`src/rtl/pattern01_gen.sv`:
```
// -----------------------------------------------------------------------------
// pattern01_gen
//
// Serial stimulus source for the "01" pattern-counting path. A WIDTH-bit word
// is accepted through a ready/start handshake and shifted out MSB-first, one
// bit per clock. While shifting, the block counts the 0->1 transitions it
// emits. That count is the reference value for the serial "01" counter this
// block drives.
//
// Parameters
//   WIDTH    bits per word shifted out
//   CW       width of exp_cnt; needs 2**CW > WIDTH/2 (the count never saturates)
//
// Ports
//   clk      in   1      clock, all state changes on the rising edge
//   rst      in   1      synchronous, active-high reset
//   start    in   1      send request, only taken when ready=1
//   data     in   WIDTH  word to send, sampled on the accepting edge only
//   hold     in   1      stall the shift, only honoured while shifting
//   ready    out  1      idle, will accept start
//   x        out  1      serial bit out
//   x_valid  out  1      x carries a newly emitted bit this cycle
//   done     out  1      one-cycle pulse after the last bit of a word
//   exp_cnt  out  CW     0->1 transitions in the current/last word
// -----------------------------------------------------------------------------
module pattern01_gen #(
    parameter int WIDTH = 8,
    parameter int CW    = 4
) (
    input  logic             clk,
    input  logic             rst,
    input  logic             start,
    input  logic [WIDTH-1:0] data,
    input  logic             hold,
    output logic             ready,
    output logic             x,
    output logic             x_valid,
    output logic             done,
    output logic [CW-1:0]    exp_cnt
);

    localparam int BW = $clog2(WIDTH + 1);

    typedef enum logic [1:0] {
        ST_IDLE  = 2'd0,
        ST_SHIFT = 2'd1,
        ST_DONE  = 2'd2
    } state_t;

    state_t           state_r;
    logic [WIDTH-1:0] shreg_r;
    logic [BW-1:0]    bitcnt_r;
    logic             prev_r;
    logic             ready_r;
    logic             x_r;
    logic             x_valid_r;
    logic             done_r;
    logic [CW-1:0]    exp_cnt_r;

    // Bit leaving the shift register on the next un-held SHIFT edge.
    logic             msb_s;
    assign msb_s = shreg_r[WIDTH-1];

    // Handshake, shifting and transition counting, all in one registered FSM.
    always_ff @(posedge clk) begin
        if (rst) begin
            state_r   <= ST_IDLE;
            shreg_r   <= {WIDTH{1'b0}};
            bitcnt_r  <= {BW{1'b0}};
            // A leading 1 must not count as a 0->1 transition.
            prev_r    <= 1'b1;
            ready_r   <= 1'b1;
            x_r       <= 1'b0;
            x_valid_r <= 1'b0;
            done_r    <= 1'b0;
            exp_cnt_r <= {CW{1'b0}};
        end else begin
            // done is a single-cycle pulse. Only the DONE state raises it.
            done_r <= 1'b0;
            case (state_r)
                ST_IDLE: begin
                    x_valid_r <= 1'b0;
                    if (start) begin
                        shreg_r   <= data;
                        bitcnt_r  <= BW'(WIDTH);
                        exp_cnt_r <= {CW{1'b0}};
                        prev_r    <= 1'b1;
                        ready_r   <= 1'b0;
                        state_r   <= ST_SHIFT;
                    end else begin
                        ready_r   <= 1'b1;
                    end
                end
                ST_SHIFT: begin
                    if (hold) begin
                        // A stall only drops x_valid. x keeps its last value.
                        x_valid_r <= 1'b0;
                    end else begin
                        x_r       <= msb_s;
                        x_valid_r <= 1'b1;
                        shreg_r   <= {shreg_r[WIDTH-2:0], 1'b0};
                        bitcnt_r  <= bitcnt_r - BW'(1);
                        prev_r    <= msb_s;
                        if (!prev_r && msb_s) begin
                            exp_cnt_r <= exp_cnt_r + CW'(1);
                        end else begin
                            exp_cnt_r <= exp_cnt_r;
                        end
                        if (bitcnt_r == BW'(1)) begin
                            state_r <= ST_DONE;
                        end else begin
                            state_r <= ST_SHIFT;
                        end
                    end
                end
                ST_DONE: begin
                    x_valid_r <= 1'b0;
                    done_r    <= 1'b1;
                    ready_r   <= 1'b1;
                    state_r   <= ST_IDLE;
                end
                default: begin
                    x_valid_r <= 1'b0;
                    ready_r   <= 1'b1;
                    state_r   <= ST_IDLE;
                end
            endcase
        end
    end

    assign ready   = ready_r;
    assign x       = x_r;
    assign x_valid = x_valid_r;
    assign done    = done_r;
    assign exp_cnt = exp_cnt_r;

endmodule

```
`config.mk`:
```
export PLATFORM = asap7
export DESIGN_NAME = pattern01_gen
export DESIGN_NICKNAME = d
export VERILOG_FILES = /design/src/rtl/pattern01_gen.sv
export SDC_FILE = /design/constraint.sdc
export NUM_CORES = 1
export LEC_CHECK = 0
export BUFFER_PORTS_ARGS = -buffer_cell BUFx4_ASAP7_75t_R
export CAP_MARGIN = 20
export CORE_MARGIN = 1.5
export CORE_UTILIZATION = 55
export CORNER = BC
export DETAILED_ROUTE_END_ITERATION = 7
export PLACE_DENSITY = 0.9
export SLEW_MARGIN = 20
export SYNTH_ARGS = -nofsm -noshare
export SYNTH_HDL_FRONTEND = slang
export SYNTH_SLANG_ARGS = --single-unit
```
`constraint.sdc`:
```
# times in ps, capacitances in fF
create_clock -name clk -period 370 [get_ports clk]
set_clock_uncertainty 15 [all_clocks]
set_input_delay 55.5 -clock clk [delete_from_list [all_inputs] [get_ports clk]]
set_output_delay 55.5 -clock clk [all_outputs]
set_load 1 [all_outputs]
```
==> run summary, run 1 <==
• **power density over the cells** 10800 mW/mm²
• **Worst Hold Endpoint** exp_cnt[1]$_SDFFE_PP0P_
• **via count of the first global-routing pass** 1158
• **drt first pass iters** 2
• **status** finished clean
• **Reg2Reg Setup Slack** 148 ps
• **global-route wire length before repair** 513 µm
• **Yosys cell types** 24
• **routability cong.** 0.469
• **maximum level of the CTS H-tree** 1
• **# resized after CTS** 0
• **final number of setup-violating endpoints** 0
• **post-synthesis share of cell area spent on full adders, half adders and majority gates** 0
• **global router's overall resource usage** 0.0500
• **fin crit share** 0.600
• **routed wire length on M4** 32 µm
• **RSZ-0062 raised after global routing** false
• **M3 Wirelength** 146 µm
• **synthesized area** 17.3 µm²
• **Max Fanout on Critical Path** 13
• **worst rel slew slack** 0.690
• **TritonCTS clock tree** built
• **largest buffer count on any clock path** 2
• **PortBufs** 19
• **Pins Over Slew Limit** 0
• **#FFs+latches synth** 23
• **worst reg2reg startpoint** state_r[0]$_SDFFE_PP0P_
• **Final Core Density** 0.674
• **CP required** 383 ps
• **xor and xnor area share after synthesis** 0.0185
• **final wirelength** 301 µm
• **DRC violation count after routing** 0
• **post-CTS setup buffer count** 0
• **clock group share of total power** 0.270
• **relative contribution of combinational cells to total power** 0.226
• **data arrival time of the worst path** 235 ps
• **vias per std cell** 6.27
• **Worst-Margin Slew** 99.3 ps
• **number of buffers inserted during clock tree synthesis** 3
• **kind of start point of the critical path** flop
• **maximum resistive drop on vdd** 4.96 mV
• **worst-skew pair later-pin latency** 36 ps
• **number of violations reported at the end of detailed-routing iteration 0** 33
• **starting density of the core** 0.577
• **Horiz. Die Dim** 8.61 µm
• **highest metal layer with signal wires** M5
• **proportion of layout cells with a drive suffix above 1** 0.318
• **Switching Power** 0.0592 mW
• **Clock transition at path regs** 30 ps
• **Compound-Gate Fraction of Synth Area** 0.237
• **final-report hold violation count** 0
• **routed vias** 1235
• **Worst R2R Path Depth** 4
• **cell count after synthesis** 141
• **CTS Root Buffer Type** BUFx2_ASAP7_75t_R
• **Final nets** 170
• **number of nets produced by synthesis** 153
• **fraction of power consumed by sequential logic** 0.504
• **Hold Startpoint** rst
• **Cell Int Power** 0.160 mW
• **Lkg Pwr** 12.3 nW
• **number of inserted diodes** 0
• **pin count of the biggest net entering global routing** 25
• **number of warnings reported in the yosys synthesis log** 1
• **Worst Path Class, Setup** reg2reg
• **ANT nets after route** 0
• **routed len/inst** 1.53 µm
• **full die area** 74.1 µm²
• **switching share of total power** 0.270
• **Hold-fix buffers, CTS** 0
• **area fraction in and, or, nand and nor cells after synthesis** 0.258
• **number of placement rows** 20
• **kind of capture point of the worst setup path** flop
• **Core ar.** 30.0 µm²
• **Sinks on Clock Net** 23
• **worst hold stages** 2
• **M2 Wirelength** 118 µm
• **combinational family with the most area after synthesis** simple AND/OR/NAND/NOR gates
• **grt ovf** 0
• **post-layout minimum cycle time** 222 ps
• **Top-Level Pins** 20
• **Maximum Capacitance Violations** 0
• **post-synthesis to final-layout area growth** 16.8%
• **floorplan die height** 8.61 µm
• **worst reg2reg endpoint** shreg_r[1]$_SDFFE_PP0P_
• **mean instance size in the synthesized netlist** 0.123 µm²
• **portion of the post-synthesis area used by sequential elements** 0.387
• **detailed-placement wirelength estimate** 224 µm
• **worst min path class** in2reg
• **maximum clock frequency** 4500 MHz
• **Final TNS setup** 0 ps
placed cells by master (no fill, tap or decap), types with 2 or more instances in the layout:
cell	Yosys	layout
AND2x2_ASAP7_75t_R	6	6
AOI21x1_ASAP7_75t_R	4	4
BUFx2_ASAP7_75t_R	6	3
OR4x1_ASAP7_75t_R	3	3
NOR2x1_ASAP7_75t_R	4	4
AO21x1_ASAP7_75t_R	11	11
AND4x1_ASAP7_75t_R	5	5
INVx1_ASAP7_75t_R	23	23
OA211x2_ASAP7_75t_R	9	9
DFFHQNx1_ASAP7_75t_R	23	23
XNOR2x2_ASAP7_75t_R	2	2
OA21x2_ASAP7_75t_R	6	6
AND3x1_ASAP7_75t_R	11	11
NAND2x1_ASAP7_75t_R	14	14
BUFx4_ASAP7_75t_R	0	19
AO32x1_ASAP7_75t_R	3	3
OR3x1_ASAP7_75t_R	2	2
power groups by stage:
| stage | combinational [mW] | sequential, mW | clock, mW |
|---|---|---|---|
| 3_3_place_gp | 0.0488 | 0.114 | 0 |
| 4_1_cts | 0.0496 | 0.111 | 0.0595 |
| 5_1_grt | 0.0519 | 0.111 | 0.0617 |
| 3_5_place_dp | 0.0494 | 0.114 | 0 |
| 6_report | 0.0496 | 0.111 | 0.0594 |
| 2_1_floorplan | 0.0446 | 0.112 | 0 |
state kept, by name, indices dropped and copies added (netlist names):
name and cells:
prev_r 1, bitcnt_r 4, done 1, x_valid 1, state_r 2, ready 1, exp_cnt 4, x 1
shreg_r 8
layer usage:
layer / global-route usage / vias to the layer above
M7: 0 / -
M6: 0 / 0
M5: 0.0110 / 0
M4: 0.0211 / 7
M3: 0.0967 / 78
M2: 0.114 / 639
M1: - / 511
how the worst max path moves through the flow:
stage                                       start                        to  slack (ps)  depth (start not counted)
after floorplan                               rst  bitcnt_r[2]$_SDFFE_PP0P_         185                          5
after global placement    state_r[0]$_SDFFE_PP0P_   shreg_r[1]$_SDFFE_PP0P_         154                          4
after detailed placement  state_r[0]$_SDFFE_PP0P_   shreg_r[1]$_SDFFE_PP0P_         151                          4
after CTS                 state_r[0]$_SDFFE_PP0P_   shreg_r[1]$_SDFFE_PP0P_         150                          4
after global routing      state_r[0]$_SDFFE_PP0P_   shreg_r[1]$_SDFFE_PP0P_         141                          4
final                     state_r[0]$_SDFFE_PP0P_   shreg_r[1]$_SDFFE_PP0P_         148                          4
stage by stage:
stage | total power [mW] | std cells | setup slack (ps) | area [µm²] | hold slack [ps]
6_report | 0.219 | 197 | 148 | 20.2 | 16.7
5_1_grt | 0.225 | 197 | 141 | 20.2 | 17.0
4_1_cts | 0.220 | 197 | 150 | 20.2 | 16.8
3_5_place_dp | 0.164 | 193 | 151 | 19.8 | 35.1
3_3_place_gp | 0.163 | 193 | 154 | 19.8 | 34.0
2_1_floorplan | 0.157 | 141 | 185 | 17.3 | 32.6
cells in the mapped netlist:
cell                   n  area share
DFFHQNx1_ASAP7_75t_R  23        0.39
INVx1_ASAP7_75t_R     23       0.058
NAND2x1_ASAP7_75t_R   14       0.071
AND3x1_ASAP7_75t_R    11       0.056
AO21x1_ASAP7_75t_R    11       0.056
OA211x2_ASAP7_75t_R    9       0.061
AND2x2_ASAP7_75t_R     6       0.030
BUFx2_ASAP7_75t_R      6       0.025
OA21x2_ASAP7_75t_R     6       0.035
AND4x1_ASAP7_75t_R     5       0.029
AOI21x1_ASAP7_75t_R    4       0.027
NOR2x1_ASAP7_75t_R     4       0.020
AO32x1_ASAP7_75t_R     3       0.020
OR4x1_ASAP7_75t_R      3       0.018
BUFx6f_ASAP7_75t_R     2       0.017
OR3x1_ASAP7_75t_R      2       0.010
XNOR2x2_ASAP7_75t_R    2       0.019
AND2x4_ASAP7_75t_R     1      0.0084
AND5x1_ASAP7_75t_R     1      0.0067
AO221x1_ASAP7_75t_R    1      0.0084
AOI211x1_ASAP7_75t_R   1       0.010
NOR2x2_ASAP7_75t_R     1      0.0084
OA31x2_ASAP7_75t_R     1       0.013
OAI21x1_ASAP7_75t_R    1      0.0067
logic make-up (layout without fill, tap and decap cells):
family / after synthesis / after routing
xor+xnor: 2 / 2
simple gates: 48 / 48
buf+inv: 31 / 47
compound gates: 37 / 37
flops: 23 / 23
critical path, stage by stage (launching register included):
cell                  delay [ps]
DFFHQNx1_ASAP7_75t_R          67
INVx1_ASAP7_75t_R             44
NAND2x1_ASAP7_75t_R           44
AO21x1_ASAP7_75t_R            21
OA211x2_ASAP7_75t_R           19
area by class of cell:
| class | count | area, µm² |
|---|---|---|
| multi-input combinational | 87 | 8.88 |
| inverter | 23 | 1.01 |
| fill | 159 | 9.80 |
| clock buffer | 4 | 0.452 |
| sequential | 23 | 6.71 |
| timing repair buffer | 20 | 2.03 |
| tap | 40 | 1.17 |
No activity file was read; power rests on OpenSTA's default activity.
==> inputs of run 2 (changes only) <==
==> constraint.sdc (replaced) <==
# times in ps, capacitances in fF
create_clock -name clk -period 227 [get_ports clk]
set_clock_uncertainty 15 [all_clocks]
set_input_delay 34.05 -clock clk [delete_from_list [all_inputs] [get_ports clk]]
set_output_delay 34.05 -clock clk [all_outputs]
set_load 1 [all_outputs]
==> run summary, run 2 (same netlist as run 1, synthesis figures left out) <==
• **routed len/inst** 1.52 µm
• **Max Fanout on Critical Path** 10
• **slowest cell on the critical path** DFFHQNx1_ASAP7_75t_R
• **clock group share of total power** 0.264
• **Worst R2R Path Depth** 4
• **kind of start point of the critical path** flop
• **post-CTS setup buffer count** 0
• **Clock transition at path regs** 29 ps
• **pin count of the biggest net entering global routing** 25
• **detailed-placement wirelength estimate** 237 µm
• **worst setup path endpoint** shreg_r[1]$_SDFFE_PP0P_
• **CTS Root Buffer Type** BUFx2_ASAP7_75t_R
• **Horiz. Die Dim** 8.61 µm
• **Sinks on Clock Net** 23
• **worst min path class** in2reg
• **maximum clock frequency** 5070 MHz
• **critical path buffer and inverter count** 1
• **Worst Path Class, Setup** reg2reg
• **max FFs per register** 8
• **fin crit share** 0.869
• **largest incremental delay on the critical path** 66 ps
• **Cell Int Power** 0.264 mW
• **Reg2Reg Setup Slack** 30 ps
• **routed vias** 1263
• **final wirelength** 306 µm
• **Maximum Capacitance Violations** 0
• **leading cell types in the layout, fill and taps excluded** INVx1_ASAP7_75t_R (23), DFFHQNx1_ASAP7_75t_R (23), BUFx4_ASAP7_75t_R (19), NAND2x1_ASAP7_75t_R (14)
• **data arrival time of the worst path** 211 ps
• **worst-skew pair later-pin latency** 36 ps
• **power density over the cells** 17500 mW/mm²
• **Final nets** 174
• **proportion of layout cells with a drive suffix above 1** 0.335
• **RSZ-0062 raised after global routing** false
• **maximum resistive drop on vdd** 7.91 mV
• **TritonCTS clock tree** built
• **largest buffer count on any clock path** 2
• **register containing the most flip-flops in the final layout** shreg_r
• **PortBufs** 19
• **via count of the first global-routing pass** 1201
• **Lkg Pwr** 12.6 nW
• **DRC violation count after routing** 0
• **Crit. Startpoint** state_r[0]$_SDFFE_PP0P_
• **Storage cell area** 6.71 µm²
• **routability cong.** 0.467
• **Top-Level Pins** 20
• **number of buffers inserted during clock tree synthesis** 3
• **starting density of the core** 0.577
• **grt ovf** 0
• **kind of capture point of the worst setup path** flop
• **worst reg2reg startpoint** state_r[0]$_SDFFE_PP0P_
• **Switching Power** 0.0966 mW
• **Worst-Margin Slew** 63.2 ps
• **worst rel slew slack** 0.802
• **worst reg2reg endpoint** shreg_r[1]$_SDFFE_PP0P_
• **post-synthesis to final-layout area growth** 19.1%
• **vias per std cell** 6.28
• **fraction of power consumed by sequential logic** 0.500
• **full die area** 74.1 µm²
• **relative contribution of combinational cells to total power** 0.236
• **drt first pass iters** 2
• **series of cell instances along the critical path** INVx1, NAND2x1, AO21x1, OA211x2
• **Core ar.** 30.0 µm²
• **floorplan die height** 8.61 µm
• **post-layout minimum cycle time** 197 ps
• **Pins Over Slew Limit** 0
• **maximum level of the CTS H-tree** 1
• **global router's overall resource usage** 0.0510
• **global-route wire length before repair** 518 µm
• **number of violations reported at the end of detailed-routing iteration 0** 2
• **final number of setup-violating endpoints** 0
• **ANT nets after route** 0
• **Final Core Density** 0.687
• **number of inserted diodes** 0
• **WP depth** 4
• **number of placement rows** 20
• **delay-heaviest family, CP** flip-flops
• **status** finished clean
• **Final TNS setup** 0 ps
• **multi-input logic area** 8.88 µm²
• **CP required** 241 ps
• **final-report hold violation count** 0
• **# fillers** 163
• **switching share of total power** 0.268
[run 2: layer usage]
layer,global-route usage,vias up,routed length (µm)
M7,0,-,0
M5,0.0137,0,6
M1,-,519,-
M2,0.108,654,117
M3,0.104,80,149
M4,0.0222,10,33
M6,0,0,0
[run 2: worst min-delay path by stage]
stage                              end  cells past startpoint                    start
3_3_place_gp   exp_cnt[1]$_SDFFE_PP0P_                      2  exp_cnt[1]$_SDFFE_PP0P_
2_1_floorplan  exp_cnt[1]$_SDFFE_PP0P_                      2  exp_cnt[1]$_SDFFE_PP0P_
4_1_cts        exp_cnt[1]$_SDFFE_PP0P_                      3                      rst
6_report       exp_cnt[1]$_SDFFE_PP0P_                      3                      rst
3_5_place_dp   exp_cnt[1]$_SDFFE_PP0P_                      2  exp_cnt[1]$_SDFFE_PP0P_
5_1_grt        exp_cnt[1]$_SDFFE_PP0P_                      3                      rst
[run 2: cell type report]
type / instances / area share
Clock buffer: 4 / 0.0219
Inverter: 23 / 0.0488
Multi-Input combinational cell: 87 / 0.430
Sequential cell: 23 / 0.325
Tap cell: 40 / 0.0565
Timing Repair Buffer: 24 / 0.117
[run 2: tightest hold or removal path: cells and delay by family]
kind	cells	cell delay, ps
compound gates	1	7
buf+inv	2	30
[run 2: through the flow]
step                      instance area [µm²]  total power [mW]  worst slack, ps  instances  hold slack [ps]
final                                    20.6             0.361             29.7        201             7.01
after global placement                   20.1             0.268             33.5        196             34.5
after floorplan                          17.3             0.256             49.9        141             32.6
after CTS                                20.6             0.362             29.8        201             6.39
after global routing                     20.6             0.369             22.8        201             6.98
after detailed placement                 20.1             0.270             28.4        196             35.8
[run 2: timing repair]
| item | CTS | global route |
|---|---|---|
| hold buffers | 1 | 0 |
| endpoints found under the hold margin | 2 | 0 |
| setup endpoints to repair | 0 | 0 |
| resized for setup | 0 | 0 |
[run 2: power groups by stage]
| stage | registers, mW | logic [mW] | clock network (mW) |
|---|---|---|---|
| 2_1_floorplan | 0.183 | 0.0727 | 0 |
| 3_3_place_gp | 0.186 | 0.0827 | 0 |
| 3_5_place_dp | 0.186 | 0.0844 | 0 |
| 4_1_cts | 0.180 | 0.0849 | 0.0968 |
| 5_1_grt | 0.181 | 0.0884 | 0.100 |
| 6_report | 0.180 | 0.0850 | 0.0954 |
